`src/rtl/mips_pkg.sv`:
```
// Shared MIPS definitions: opcode/funct constants, the NOP word and the
// fetch-stage state encoding.
package mips_pkg;
   localparam logic [5:0] OP_TIPOR = 6'b000000;
   localparam logic [5:0] OP_J     = 6'b000010;
   localparam logic [5:0] OP_JAL   = 6'b000011;
   localparam logic [5:0] OP_BEQ   = 6'b000100;
   localparam logic [5:0] OP_BNE   = 6'b000101;
   localparam logic [5:0] OP_ADDI  = 6'b001000;
   localparam logic [5:0] OP_LW    = 6'b100011;
   localparam logic [5:0] OP_SW    = 6'b101011;
   localparam logic [5:0] OP_HALT  = 6'b111111;

   localparam logic [31:0] NOP_WORD = 32'h0000_0000;

   typedef enum logic [1:0] {
      FS_REQ    = 2'b00,
      FS_DRAIN  = 2'b01,
      FS_HALTED = 2'b10
   } fetch_state_e;
endpackage

```
`src/rtl/if_stage_if.sv`:
```
// Instruction-memory request/ack channel between the fetch stage and imem.
interface if_stage_if #(parameter int ADDR_W = 32);
   logic              ImemReq;
   logic [ADDR_W-1:0] ImemAddr;
   logic              ImemAck;
   logic [31:0]       ImemData;

   modport master (output ImemReq, ImemAddr, input ImemAck, ImemData);
   modport slave  (input ImemReq, ImemAddr, output ImemAck, ImemData);
endinterface

```
`src/rtl/if_stage_hold_buffer.sv`:
```
// One-entry {instr, pcplus4} skid buffer that catches a fetch arriving
// while ID is stalled.
module if_hold_buffer #(
   parameter int ADDR_W = 32
) (
   input  logic              clk,
   input  logic              reset_n,
   input  logic              load,
   input  logic              unload,
   input  logic              clear,
   input  logic [31:0]       in_instr,
   input  logic [ADDR_W-1:0] in_pcplus4,
   output logic              valid,
   output logic [31:0]       instr,
   output logic [ADDR_W-1:0] pcplus4
);
   logic              valid_q, valid_d;
   logic [31:0]       instr_q, instr_d;
   logic [ADDR_W-1:0] pcplus4_q, pcplus4_d;

   always_comb begin
      valid_d   = valid_q;
      instr_d   = instr_q;
      pcplus4_d = pcplus4_q;
      // clear wins so a redirect always kills a buffered wrong-path word
      if (clear) begin
         valid_d = 1'b0;
      end else if (load) begin
         valid_d   = 1'b1;
         instr_d   = in_instr;
         pcplus4_d = in_pcplus4;
      end else if (unload) begin
         valid_d = 1'b0;
      end
   end

   always_ff @(posedge clk) begin
      if (!reset_n) begin
         valid_q   <= 1'b0;
         instr_q   <= '0;
         pcplus4_q <= '0;
      end else begin
         valid_q   <= valid_d;
         instr_q   <= instr_d;
         pcplus4_q <= pcplus4_d;
      end
   end

   assign valid   = valid_q;
   assign instr   = instr_q;
   assign pcplus4 = pcplus4_q;
endmodule

```
`src/rtl/if_stage.sv`:
```
// Instruction fetch stage with IF/ID register: PC, imem handshake,
// redirect/drain handling, stall hold buffer and halt.
module if_stage
   import mips_pkg::*;
#(
   parameter int                ADDR_W   = 32,
   parameter logic [ADDR_W-1:0] RESET_PC = '0
) (
   input  logic              clk,
   input  logic              reset_n,
   input  logic              Stall,
   input  logic              BranchTaken,
   input  logic [ADDR_W-1:0] BranchTarget,
   input  logic              Jump,
   input  logic [ADDR_W-1:0] JumpTarget,
   input  logic              Halt,
   if_stage_if.master        imem,
   output logic [31:0]       IfId_Instr,
   output logic [ADDR_W-1:0] IfId_PCPlus4,
   output logic              IfId_Valid,
   output logic              Halted
);
   fetch_state_e      state_q, state_d;
   logic [ADDR_W-1:0] pc_q, pc_d;
   logic [ADDR_W-1:0] pend_pc_q, pend_pc_d;
   logic              drain_halt_q, drain_halt_d;
   logic [31:0]       ifid_instr_q, ifid_instr_d;
   logic [ADDR_W-1:0] ifid_pcplus4_q, ifid_pcplus4_d;
   logic              ifid_valid_q, ifid_valid_d;

   logic              hold_load, hold_unload, hold_clear, hold_valid;
   logic [31:0]       hold_instr;
   logic [ADDR_W-1:0] hold_pcplus4;

   logic              redirect, imem_req, ack_ok;
   logic [ADDR_W-1:0] target, pc_plus4;

   assign redirect = BranchTaken | Jump;
   assign target   = BranchTaken ? BranchTarget : JumpTarget;
   assign pc_plus4 = pc_q + ADDR_W'(4);
   assign imem_req = reset_n && ((state_q == FS_DRAIN) ||
                                 (state_q == FS_REQ && !hold_valid));
   // an ack only counts against a live request; stray acks are ignored
   assign ack_ok   = imem.ImemAck && imem_req;

   if_hold_buffer #(.ADDR_W(ADDR_W)) u_hold (
      .clk        (clk),
      .reset_n    (reset_n),
      .load       (hold_load),
      .unload     (hold_unload),
      .clear      (hold_clear),
      .in_instr   (imem.ImemData),
      .in_pcplus4 (pc_plus4),
      .valid      (hold_valid),
      .instr      (hold_instr),
      .pcplus4    (hold_pcplus4)
   );

   always_comb begin
      state_d        = state_q;
      pc_d           = pc_q;
      pend_pc_d      = pend_pc_q;
      drain_halt_d   = drain_halt_q;
      ifid_instr_d   = ifid_instr_q;
      ifid_pcplus4_d = ifid_pcplus4_q;
      ifid_valid_d   = ifid_valid_q;
      hold_load      = 1'b0;
      hold_unload    = 1'b0;
      hold_clear     = 1'b0;
      case (state_q)
         FS_REQ: begin
            if (redirect) begin
               ifid_valid_d = 1'b0;
               ifid_instr_d = NOP_WORD;
               hold_clear   = 1'b1;
               if (imem_req && !imem.ImemAck) begin
                  pend_pc_d    = target;
                  drain_halt_d = 1'b0;
                  state_d      = FS_DRAIN;
               end else begin
                  pc_d = target;
               end
            end else if (Halt) begin
               ifid_valid_d = 1'b0;
               ifid_instr_d = NOP_WORD;
               hold_clear   = 1'b1;
               if (imem_req && !imem.ImemAck) begin
                  drain_halt_d = 1'b1;
                  state_d      = FS_DRAIN;
               end else begin
                  state_d = FS_HALTED;
               end
            end else if (ack_ok) begin
               pc_d = pc_plus4;
               if (Stall) begin
                  hold_load = 1'b1;
               end else begin
                  ifid_instr_d   = imem.ImemData;
                  ifid_pcplus4_d = pc_plus4;
                  ifid_valid_d   = 1'b1;
               end
            end else if (!Stall) begin
               if (hold_valid) begin
                  ifid_instr_d   = hold_instr;
                  ifid_pcplus4_d = hold_pcplus4;
                  ifid_valid_d   = 1'b1;
                  hold_unload    = 1'b1;
               end else begin
                  ifid_valid_d = 1'b0;
               end
            end
         end
         FS_DRAIN: begin
            // address stays at pc_q until the old request is acked
            ifid_valid_d = 1'b0;
            ifid_instr_d = NOP_WORD;
            if (redirect) begin
               pend_pc_d    = target;
               drain_halt_d = 1'b0;
               if (imem.ImemAck) begin
                  pc_d    = target;
                  state_d = FS_REQ;
               end
            end else if (imem.ImemAck) begin
               if (drain_halt_q) begin
                  state_d = FS_HALTED;
               end else begin
                  pc_d    = pend_pc_q;
                  state_d = FS_REQ;
               end
            end
         end
         FS_HALTED: begin
            ifid_valid_d = 1'b0;
            ifid_instr_d = NOP_WORD;
         end
         default: state_d = FS_REQ;
      endcase
   end

   always_ff @(posedge clk) begin
      if (!reset_n) begin
         state_q        <= FS_REQ;
         pc_q           <= RESET_PC;
         pend_pc_q      <= RESET_PC;
         drain_halt_q   <= 1'b0;
         ifid_instr_q   <= NOP_WORD;
         ifid_pcplus4_q <= '0;
         ifid_valid_q   <= 1'b0;
      end else begin
         state_q        <= state_d;
         pc_q           <= pc_d;
         pend_pc_q      <= pend_pc_d;
         drain_halt_q   <= drain_halt_d;
         ifid_instr_q   <= ifid_instr_d;
         ifid_pcplus4_q <= ifid_pcplus4_d;
         ifid_valid_q   <= ifid_valid_d;
      end
   end

   assign imem.ImemReq  = imem_req;
   assign imem.ImemAddr = pc_q;
   assign IfId_Instr    = ifid_instr_q;
   assign IfId_PCPlus4  = ifid_pcplus4_q;
   assign IfId_Valid    = ifid_valid_q;
   assign Halted        = (state_q == FS_HALTED);
endmodule

```
`src/flat_wrapper.sv`:
```
// flat-port wrapper written by rule: the top's interface ports become plain ports
module if_stage_flat import mips_pkg::*;
#(
   parameter int                ADDR_W   = 32,
   parameter logic [ADDR_W-1:0] RESET_PC = '0
)
  (clk, reset_n, Stall, BranchTaken, BranchTarget, Jump, JumpTarget, Halt, IfId_Instr, IfId_PCPlus4, IfId_Valid, Halted, imem_ImemReq, imem_ImemAddr, imem_ImemAck, imem_ImemData);
  if_stage_if #(.ADDR_W(ADDR_W)) imem_i ();
  input  logic clk;
  input  logic reset_n;
  input  logic Stall;
  input  logic BranchTaken;
  input  logic [ADDR_W-1:0] BranchTarget;
  input  logic Jump;
  input  logic [ADDR_W-1:0] JumpTarget;
  input  logic Halt;
  output logic [31:0] IfId_Instr;
  output logic [ADDR_W-1:0] IfId_PCPlus4;
  output logic IfId_Valid;
  output logic Halted;
  output wire logic [$bits(imem_i.ImemReq)-1:0] imem_ImemReq;
  output wire logic [$bits(imem_i.ImemAddr)-1:0] imem_ImemAddr;
  input wire logic [$bits(imem_i.ImemAck)-1:0] imem_ImemAck;
  input wire logic [$bits(imem_i.ImemData)-1:0] imem_ImemData;
  assign imem_ImemReq = imem_i.ImemReq;
  assign imem_ImemAddr = imem_i.ImemAddr;
  assign imem_i.ImemAck = imem_ImemAck;
  assign imem_i.ImemData = imem_ImemData;
  if_stage #(.ADDR_W(ADDR_W), .RESET_PC(RESET_PC)) u_core (.clk(clk), .reset_n(reset_n), .Stall(Stall), .BranchTaken(BranchTaken), .BranchTarget(BranchTarget), .Jump(Jump), .JumpTarget(JumpTarget), .Halt(Halt), .imem(imem_i), .IfId_Instr(IfId_Instr), .IfId_PCPlus4(IfId_PCPlus4), .IfId_Valid(IfId_Valid), .Halted(Halted));
endmodule
```
`config.mk`:
```
export PLATFORM = ihp-sg13g2
export DESIGN_NAME = if_stage_flat
export DESIGN_NICKNAME = d
export VERILOG_FILES = /design/src/rtl/mips_pkg.sv /design/src/rtl/if_stage_if.sv /design/src/rtl/if_stage_hold_buffer.sv /design/src/rtl/if_stage.sv /design/src/flat_wrapper.sv
export SDC_FILE = /design/constraint.sdc
export NUM_CORES = 1
export LEC_CHECK = 0
export BUFFER_PORTS_ARGS = -buffer_cell sg13g2_buf_2
export CORE_AREA = 20 20 208 211
export DETAILED_ROUTE_END_ITERATION = 10
export DIE_AREA = 0 0 228 231
export GPL_TIMING_DRIVEN = 0
export PLACE_DENSITY = 0.77
export SETUP_SLACK_MARGIN = 0.1
export SYNTH_ARGS = -nofsm -noshare
export SYNTH_HDL_FRONTEND = slang
export SYNTH_SLANG_ARGS = --single-unit
```
`constraint.sdc`:
```
create_clock -name clk -period 2.2 [get_ports clk]
set_input_delay 0.66 -clock clk [delete_from_list [all_inputs] [get_ports clk]]
set_output_delay 0.66 -clock clk [all_outputs]
set_load 0.05 [all_outputs]
```
==> impl_metrics.env, run 1 <==
export IMPL_power_frac_comb=0.105
export IMPL_violations_in_the_final_reports="max-fanout violations"
export IMPL_postSynthAreaPerCell_sq_um=15.40
export IMPL_placed_cell_area_sq_um=23430
export IMPL_run_status="complete, but fails checks"
export IMPL_r2r_start="u_core.state_q[0]"
export IMPL_avgRoutedWirePerCell_um=29.55
export IMPL_worstPathRequired_ns=2.46
export IMPL_ant_diodes=0
export IMPL_critical_path_max_fanout=8
export IMPL_power_per_cell_area_nw_per_um2=373.6
export IMPL_max_slew_worst_pin_slew_ns=0.3635
export IMPL_drt_pass1_iter_count=4
export IMPL_synth_cell_area_sq_um=19560
export IMPL_finalWirelength_um=53540
export IMPL_synthToLayoutAreaGrowth_pct=27.92
export IMPL_drtIter0Drc=664
export IMPL_placement_rows=49
export IMPL_tap_count=0
export IMPL_leakage_uw=0.7455
export IMPL_post_route_drc_count=0
export IMPL_cts_hold_buffers=0
export IMPL_antenna_violating_nets_post_route=0
export IMPL_fin_area_sq_um=25020
export IMPL_grt_start_max_net_pins=17
export IMPL_globalRouteOverflowTotal=0
export IMPL_yosys_warnings=1
export IMPL_final_critical_path_setup_slack_ns=0.1679
export IMPL_grt_pass1_vias=10870
export IMPL_gp_congestion=0.5642
export IMPL_layout_min_cycle_time_ns=2.032
export IMPL_worstHoldPathType="reg2reg"
export IMPL_floorplan_io_pins=202
export IMPL_critPathBufInv=7
export IMPL_synth_ff_latch_count=197
export IMPL_clk_transition_reported_paths_ns=0.03
export IMPL_worst_path_dominant_cell_family="buffers and inverters"
export IMPL_drt_vias_per_instance=5.966
export IMPL_critPathSlowestCell="sg13g2_buf_1"
export IMPL_cts_buffer_depth=3
export IMPL_cts_root_buffer_cell="sg13g2_buf_8"
export IMPL_internal_power_uw=7511
export IMPL_start_util=0.5626
export IMPL_clock_power_share=0.352
export IMPL_timing_clock_skew_ns=0.02081
export IMPL_final_nets=1912
export IMPL_global_route_wire_length_before_repair_um=79620
export IMPL_fmax_mhz=492.1
export IMPL_worstSetupStartpointType="flip-flop"
export IMPL_detailed_place_hpwl_um=43500
export IMPL_slowest_delay_ns=0.25
export IMPL_net_sw_frac=0.1961
export IMPL_htree_num_levels=5
export IMPL_fp_dieW_um=228
export IMPL_final_setup_tns_ns=0
export IMPL_antenna_found_initial=0
export IMPL_crit_path_cell_trace="buf_4, buf_1, nand2b_1, and3_1, buf_2, buf_2, buf_1, buf_2, buf_1, o21ai_1, nor2_1, o21ai_1, nand2_1"
export IMPL_drive_gt1_frac=0.1694
export IMPL_tritoncts="built"
export IMPL_pre_cts_slack_ns=-0.3336
export IMPL_clk_latency_ns=0.39
export IMPL_min_from="u_core.pend_pc_q[16]"
export IMPL_grt_total_usage=0.1329
export IMPL_rsz0062_at_grt="no"
export IMPL_seqPwrFrac=0.543
export IMPL_design_core_area_sq_um=34760
export IMPL_worst_setup_path_type="reg2reg"
export IMPL_synth_seq_area_share=0.4936
export IMPL_die_h_um=231
export IMPL_total_cts_buffers=49
export IMPL_via_count=10810
export IMPL_fin_crit_sh=0.9237
export IMPL_max_cap_viol_count=0
export IMPL_clock_sink_count=197
export IMPL_setup_violations=0
export IMPL_endpoint_kind="flip-flop"
export IMPL_power_dissipated_by_switching_net_loads_uw=1833
export IMPL_synthCells=1270
export IMPL_number_of_max_fanout_violations_in_the_final_report=1
export IMPL_slew_viol_final=0
export IMPL_port_buffer_count=196
export IMPL_crit_arrival_ns=2.29
export IMPL_fp_dieArea_sq_um=52670
export IMPL_irDropWorstVdd_mv=7.407
export IMPL_timing_max_slew_rel_slack=0.8550
export IMPL_ys_types=34
export IMPL_critical_path_startpoint="u_core.state_q[0]"
export IMPL_timing_final_hold_violations=0
power by group through the flow:
stage | Clock [uW] | Sequential (uW) | Combinational, uW
after detailed placement | 0 | 5110 | 957
after global placement | 0 | 5110 | 886
after global routing | 3450 | 5080 | 1060
after CTS | 3290 | 5070 | 963
final | 3290 | 5070 | 985
after floorplan | 0 | 5200 | 493
placed cells by master, fill, tap and decap left out, drive strengths merged, types with 44 or more instances in the layout:
cell type	synthesis	layout
tiehi	1	197
nand3	44	44
buf	123	464
nor2	127	127
inv	70	75
nand2	161	161
dfrbpq	197	197
a21oi	124	124
a22oi	63	63
o21ai	119	119
area by class of cell:
type | count | area [sq um]
fill | 1717 | 9747
timing repair buffer | 292 | 2495
clock buffer | 49 | 1504
buffer | 123 | 1143
clock inverter | 5 | 27.22
tie | 197 | 1430
inverter | 70 | 381.0
multi-input combinational | 879 | 8384
sequential | 197 | 9651
cell usage after synthesis:
cell	n	area (sq um)
sg13g2_nand3b_1	1	12.70
sg13g2_nor2b_2	1	12.70
sg13g2_nor2b_1	6	54.43
sg13g2_buf_8	8	188.7
sg13g2_inv_1	70	381.0
sg13g2_o21ai_1	119	1080
sg13g2_a22oi_1	63	683.5
sg13g2_nor3_2	1	16.33
sg13g2_and4_1	3	43.55
sg13g2_or2_1	4	36.29
sg13g2_dfrbpq_1	197	9651
sg13g2_or4_1	1	14.52
sg13g2_buf_2	34	308.4
sg13g2_nand4_1	27	293.9
sg13g2_a221oi_1	10	145.2
sg13g2_nor2_2	2	21.77
sg13g2_xnor2_1	17	246.8
sg13g2_nand3_1	44	399.2
sg13g2_nor4_2	3	65.32
sg13g2_tiehi	1	7.258
sg13g2_nor4_1	7	76.20
sg13g2_a21oi_1	124	1125
sg13g2_and3_1	5	63.50
sg13g2_nor2_1	125	907.2
sg13g2_or3_1	3	38.10
sg13g2_mux2_1	39	707.6
sg13g2_nand2b_1	33	299.4
sg13g2_buf_1	73	529.8
sg13g2_nand2_1	161	1168
sg13g2_and2_1	18	163.3
sg13g2_nor3_1	31	281.2
sg13g2_buf_4	8	116.1
sg13g2_a21o_1	19	241.3
sg13g2_xor2_1	12	174.2
worst paths after layout:
path / to / slack, ns / cells after the start
setup / recovery: u_core.IfId_PCPlus4[17] / 0.17 / 13
hold / removal: u_core.pend_pc_q[16] / 0.29 / 2
setup reg to reg: u_core.IfId_PCPlus4[17] / 0.17 / 13
hold reg to reg: u_core.pend_pc_q[16] / 0.29 / 2
state kept, by name, summed over array words and instances, names as in the netlist, 2 cells and up:
signal and cells:
u_core.IfId_Instr 32, u_core.IfId_PCPlus4 32, u_core.imem.ImemAddr 32, u_core.pend_pc_q 32, u_core.state_q 2, u_core.u_hold.instr 32
u_core.u_hold.pcplus4 32
repair_timing:
item                       CTS  global route
setup buffers                0             3
pin swaps                    0             2
setup endpoints to repair    8            54
gates resized for setup      1             3
worst reg2reg max path, stage by stage (launching register included):
cell	delay, ns
sg13g2_dfrbpq_1	0.18
sg13g2_buf_4	0.09
sg13g2_buf_1	0.16
sg13g2_nand2b_1	0.16
sg13g2_and3_1	0.15
sg13g2_buf_2	0.11
sg13g2_buf_2	0.11
sg13g2_buf_1	0.25
sg13g2_buf_2	0.17
sg13g2_buf_1	0.22
sg13g2_o21ai_1	0.12
sg13g2_nor2_1	0.09
sg13g2_o21ai_1	0.06
sg13g2_nand2_1	0.05
metrics by stage:
step,total power [uW],hold WS [ns],utilization,instances
after global placement,5996,0.2781,0.6546,1662
after global routing,9585,0.3017,0.7196,1812
after CTS,9327,0.2893,0.7182,1809
after floorplan,5693,0.2675,-,1466
after detailed placement,6072,0.2809,0.6740,1755
final,9345,0.2865,0.7196,1812
cell families (layout without fill, tap and decap cells):
| logic type | count (synthesis) | count (layout) | synth area share |
|---|---|---|---|
| compound gates | 335 | 335 | 0.1675 |
| xor+xnor | 29 | 29 | 0.02153 |
| buf+inv | 193 | 539 | 0.07795 |
| flops | 197 | 197 | 0.4936 |
| mux | 39 | 39 | 0.03619 |
| other cells | 1 | 197 | 0.0003712 |
| simple gates | 476 | 476 | 0.2029 |
per-layer routing:
layer	global-route usage	vias to the layer above	wire length, um
Metal1	-	5367	-
Metal2	0.3135	4993	25610
Metal3	0.2191	438	24450
Metal4	0.008769	12	3404
Metal5	0	-	73
No activity file was read; power rests on OpenSTA's default activity.
==> inputs of run 2 (changes only) <==
--- a/config.mk
+++ b/config.mk
@@ -10,7 +10,7 @@
 export DETAILED_ROUTE_END_ITERATION = 10
 export DIE_AREA = 0 0 228 231
 export GPL_TIMING_DRIVEN = 0
-export PLACE_DENSITY = 0.77
+export PLACE_DENSITY = 0.81
 export SETUP_SLACK_MARGIN = 0.1
 export SYNTH_ARGS = -nofsm -noshare
 export SYNTH_HDL_FRONTEND = slang
==> impl_metrics.env, run 2 (synthesized netlist as in run 1, its figures left out) <==
export IMPL_run_status="complete, but fails checks"
export IMPL_violations_in_the_final_reports="max-fanout violations"
export IMPL_timing_hold_ws_ns=0.2893
export IMPL_hold_depth=2
export IMPL_fin_area_sq_um=25020
export IMPL_htree_num_levels=5
export IMPL_global_route_wire_length_before_repair_um=79050
export IMPL_fp_dieArea_sq_um=52670
export IMPL_grt_total_usage=0.1324
export IMPL_leakage_uw=0.7580
export IMPL_avgRoutedWirePerCell_um=29.47
export IMPL_clk_latency_ns=0.38
export IMPL_cts_hold_buffers=0
export IMPL_worstSetupStartpointType="input port"
export IMPL_max_slew_worst_pin_slew_ns=0.3726
export IMPL_drt_vias_per_instance=6.013
export IMPL_clock_sink_count=197
export IMPL_tritoncts="built"
export IMPL_floorplan_io_pins=202
export IMPL_fmax_mhz=488.7
export IMPL_layout_min_cycle_time_ns=2.046
export IMPL_synthToLayoutAreaGrowth_pct=27.94
export IMPL_worstPathRequired_ns=2.44
export IMPL_endpoint_kind="flip-flop"
export IMPL_timing_final_hold_violations=0
export IMPL_power_per_cell_area_nw_per_um2=374.0
export IMPL_cts_root_buffer_cell="sg13g2_buf_8"
export IMPL_port_buffer_count=196
export IMPL_finalWirelength_um=53370
export IMPL_antenna_violating_nets_post_route=0
export IMPL_grt_start_max_net_pins=17
export IMPL_timing_max_slew_rel_slack=0.8514
export IMPL_via_count=10890
export IMPL_design_core_area_sq_um=34760
export IMPL_total_cts_buffers=49
export IMPL_antenna_found_initial=0
export IMPL_final_common_cell="sg13g2_buf_2"
export IMPL_slew_viol_final=0
export IMPL_irDropWorstVdd_mv=6.575
export IMPL_placement_rows=49
export IMPL_top_library_cells_by_usage_in_the_layout_fill_and_taps_aside="sg13g2_buf_2, sg13g2_dfrbpq_1, sg13g2_tiehi"
export IMPL_final_critical_path_setup_slack_ns=0.1538
export IMPL_drive_gt1_frac=0.1712
export IMPL_tap_count=0
export IMPL_post_route_drc_count=0
export IMPL_dp_cells=1755
export IMPL_number_of_max_fanout_violations_in_the_final_report=1
export IMPL_grt_pass1_vias=10730
export IMPL_cts_buffer_depth=3
export IMPL_die_h_um=231
export IMPL_clk_transition_reported_paths_ns=0.03
export IMPL_fp_dieW_um=228
export IMPL_max_cap_viol_count=0
export IMPL_ant_diodes=0
export IMPL_rsz0062_at_grt="no"
export IMPL_final_nets=1911
export IMPL_crit_arrival_ns=2.28
export IMPL_drtIter0Drc=872
export IMPL_timing_clock_skew_ns=0.01484
export IMPL_gp_congestion=0.5613
export IMPL_globalRouteOverflowTotal=0
export IMPL_setup_violations=0
export IMPL_detailed_place_hpwl_um=43150
export IMPL_pre_cts_slack_ns=-0.4605
export IMPL_critical_path_max_fanout=8
export IMPL_fin_crit_sh=0.9301
export IMPL_placed_cell_area_sq_um=23430
export IMPL_worstHoldPathType="reg2reg"
export IMPL_drt_pass1_iter_count=5
export IMPL_post_layout_nonfiller_instances=1811
export IMPL_worst_setup_path_type="in2reg"
export IMPL_start_util=0.5626
export IMPL_r2r_worst_path_cells=8
export IMPL_final_setup_tns_ns=0
-- run 2: power by group --
part,internal [uW],total (uW),switching [uW]
Combinational,338,982,644
Clock,2170,3300,1140
Sequential,5010,5070,65.4
-- run 2: worst max-delay path, stage by stage --
cell,delay (ns)
sg13g2_buf_4,0.06
sg13g2_buf_1,0.18
sg13g2_nor3_2,0.20
sg13g2_and2_1,0.13
sg13g2_buf_2,0.12
sg13g2_and3_1,0.14
sg13g2_buf_2,0.12
sg13g2_buf_4,0.11
sg13g2_buf_2,0.14
sg13g2_buf_2,0.12
sg13g2_buf_2,0.13
sg13g2_nand2_1,0.07
sg13g2_a21oi_1,0.08
-- run 2: per-layer routing --
| layer | track usage | up-vias | wire [um] |
|---|---|---|---|
| Metal1 | - | 5383 | - |
| Metal2 | 0.3157 | 4947 | 25370 |
| Metal3 | 0.2123 | 536 | 23860 |
| Metal4 | 0.01278 | 23 | 4021 |
| Metal5 | 0 | - | 114 |
-- run 2: layout make-up --
| type | instances | area [sq um] |
|---|---|---|
| fillers | 1646 | 9743 |
| flip-flops and latches | 197 | 9651 |
| multi-input cells | 879 | 8393 |
| repair buffers | 291 | 2489 |
| clock buffers | 49 | 1504 |
| tie cells | 197 | 1430 |
| plain buffers | 123 | 1143 |
| inverters | 70 | 381.0 |
| clock inverters | 5 | 27.22 |
-- run 2: path summary, 6_finish.rpt --
kind | start | end | slack [ns]
max reg2reg | u_core.imem.ImemAddr[15] | u_core.IfId_PCPlus4[26] | 0.19
min reg2reg | u_core.pend_pc_q[19] | u_core.pend_pc_q[19] | 0.29
max | BranchTaken | u_core.u_hold.instr[23] | 0.15
min | u_core.pend_pc_q[19] | u_core.pend_pc_q[19] | 0.29
-- run 2: per-stage QoR --
| stage | utilization | total power (uW) |
|---|---|---|
| final | 0.7197 | 9357 |
| after global routing | 0.7197 | 9592 |
| after CTS | 0.7185 | 9329 |
| after detailed placement | 0.6740 | 6065 |
| after global placement | 0.6546 | 5992 |
| after floorplan | - | 5693 |
-- run 2: timing repair --
item,4_1_cts,5_1_grt
setup buffers,0,2
pin swaps,0,1
endpoints found under the setup margin,13,32
resized for setup,3,4
==> inputs of run 3 (changes only) <==
--- a/config.mk
+++ b/config.mk
@@ -11,6 +11,7 @@
 export DIE_AREA = 0 0 228 231
 export GPL_TIMING_DRIVEN = 0
 export PLACE_DENSITY = 0.81
+export RECOVER_POWER = 50
 export SETUP_SLACK_MARGIN = 0.1
 export SYNTH_ARGS = -nofsm -noshare
 export SYNTH_HDL_FRONTEND = slang
==> impl_metrics.env, run 3 (synthesized netlist as in run 1, its figures left out) <==
export IMPL_ant_diodes=0
export IMPL_globalRouteOverflowTotal=0
export IMPL_cts_root_buffer_cell="sg13g2_buf_8"
export IMPL_post_route_drc_count=0
export IMPL_grt_total_usage=0.1324
export IMPL_power_dissipated_by_switching_net_loads_uw=1839
export IMPL_fp_dieW_um=228
export IMPL_report_power_total_uw=9334
export IMPL_endpoint_kind="flip-flop"
export IMPL_net_sw_frac=0.1970
export IMPL_number_of_max_fanout_violations_in_the_final_report=1
export IMPL_clk_latency_ns=0.38
export IMPL_drt_vias_per_instance=6.047
export IMPL_area_occupied_by_registers_sq_um=9651
export IMPL_tap_count=0
export IMPL_fp_dieArea_sq_um=52670
export IMPL_clock_power_share=0.354
export IMPL_max_slew_worst_pin_slew_ns=0.3514
export IMPL_crit_arrival_ns=2.31
export IMPL_antenna_found_initial=0
export IMPL_tritoncts="built"
export IMPL_critical_path_max_fanout=8
export IMPL_gp_congestion=0.5613
export IMPL_final_common_cell="sg13g2_buf_1"
export IMPL_seqPwrFrac=0.543
export IMPL_clock_sink_count=197
export IMPL_critPathSlowestCell="sg13g2_nor3_2"
export IMPL_fin_area_sq_um=24790
export IMPL_avgRoutedWirePerCell_um=29.42
export IMPL_setup_violations=0
export IMPL_power_per_cell_area_nw_per_um2=376.5
export IMPL_top_library_cells_by_usage_in_the_layout_fill_and_taps_aside="sg13g2_buf_1, sg13g2_dfrbpq_1, sg13g2_tiehi"
export IMPL_detailed_place_hpwl_um=43150
export IMPL_crit_path_cell_trace="buf_4, buf_1, nor3_2, and2_1, buf_2, and3_1, buf_2, buf_1, buf_2, buf_2, buf_2, nand2_1, a21oi_1"
export IMPL_via_count=10950
export IMPL_grt_start_max_net_pins=17
export IMPL_internal_power_uw=7495
export IMPL_placed_cell_area_sq_um=23430
export IMPL_irDropWorstVdd_mv=8.837
export IMPL_total_cts_buffers=49
export IMPL_slowest_delay_ns=0.20
export IMPL_layout_min_cycle_time_ns=2.068
export IMPL_htree_num_levels=5
export IMPL_placement_rows=49
export IMPL_antenna_violating_nets_post_route=0
export IMPL_cts_buffer_depth=3
export IMPL_floorplan_io_pins=202
export IMPL_run_status="complete, but fails checks"
export IMPL_timing_critical_path_mode_cell="sg13g2_buf_2"
export IMPL_start_util=0.5626
export IMPL_fmax_mhz=483.5
export IMPL_synthToLayoutAreaGrowth_pct=26.79
export IMPL_worstSetupStartpointType="input port"
export IMPL_violations_in_the_final_reports="max-fanout violations"
export IMPL_fill_cells=1696
export IMPL_grt_pass1_vias=10730
export IMPL_clk_transition_reported_paths_ns=0.03
export IMPL_slew_viol_final=0
export IMPL_timing_final_hold_violations=0
export IMPL_pre_cts_slack_ns=-0.4605
export IMPL_port_buffer_count=196
export IMPL_design_core_area_sq_um=34760
export IMPL_worst_setup_path_type="in2reg"
export IMPL_power_frac_comb=0.103
export IMPL_drive_gt1_frac=0.1099
export IMPL_final_nets=1911
export IMPL_timing_hold_ws_ns=0.2891
export IMPL_fin_crit_sh=0.9401
export IMPL_die_h_um=231
export IMPL_worstPathRequired_ns=2.44
export IMPL_drt_pass1_iter_count=5
export IMPL_rsz0062_at_grt="no"
export IMPL_global_route_wire_length_before_repair_um=79050
export IMPL_timing_max_slew_rel_slack=0.8598
export IMPL_multi_input_comb_area_sq_um=8379
export IMPL_drtIter0Drc=860
export IMPL_leakage_uw=0.7565
export IMPL_timing_clock_skew_ns=0.01602
export IMPL_max_cap_viol_count=0
export IMPL_worstHoldPathType="reg2reg"
export IMPL_finalWirelength_um=53280
export IMPL_final_critical_path_setup_slack_ns=0.1318
export IMPL_cts_hold_buffers=0
## run 3: what timing repair did
action	CTS	global route
hold endpoints to repair	0	0
setup endpoints to repair	13	32
pin swaps	0	1
resized for setup	3	4
setup buffers	0	2
## run 3: worst paths after layout
| check | start | end | slack [ns] | cells after the start |
|---|---|---|---|---|
| worst min register to register | u_core.pend_pc_q[19] | u_core.pend_pc_q[19] | 0.29 | 2 |
| worst max register to register | u_core.state_q[0] | u_core.IfId_PCPlus4[17] | 0.14 | 13 |
| worst min-delay path | u_core.pend_pc_q[19] | u_core.pend_pc_q[19] | 0.29 | 2 |
| worst max-delay path | BranchTaken | u_core.u_hold.instr[23] | 0.13 | 13 |
## run 3: area by class of cell
cell class | count | share of cell area
buffer | 123 | 0.04515
clock buffer | 49 | 0.06067
clock inverter | 5 | 0.001098
inverter | 70 | 0.01537
multi-input combinational | 879 | 0.3379
sequential | 197 | 0.3892
tie | 197 | 0.05767
timing repair buffer | 291 | 0.09286
## run 3: stage by stage
step | instances | util | TNS [ns]
after detailed placement | 1755 | 0.6740 | -22.54
after CTS | 1809 | 0.7185 | 0
after global placement | 1662 | 0.6546 | 0
after floorplan | 1466 | - | 0
final | 1811 | 0.7132 | 0
after global routing | 1811 | 0.7132 | 0
## run 3: layer usage
metal,global-route usage,wire [um],vias to the layer above
Metal1,-,-,5380
Metal2,0.3157,24860,5003
Metal3,0.2123,23820,543
Metal4,0.01278,4446,26
Metal5,0,147,-
## run 3: power by group through the flow
stage / registers, uW / logic, uW / clock network (uW)
finish: 5070 / 962 / 3300
global route: 5080 / 1040 / 3460
CTS: 5070 / 957 / 3300
detailed placement: 5110 / 952 / 0
global placement: 5110 / 883 / 0
floorplan: 5200 / 493 / 0
## run 3: critical path, delay by kind of cell
family	cells	cell delay, ns
AO/OA/AOI/OAI	1	0.08
AND/OR/NAND/NOR	4	0.54
buffers and inverters	8	1.02
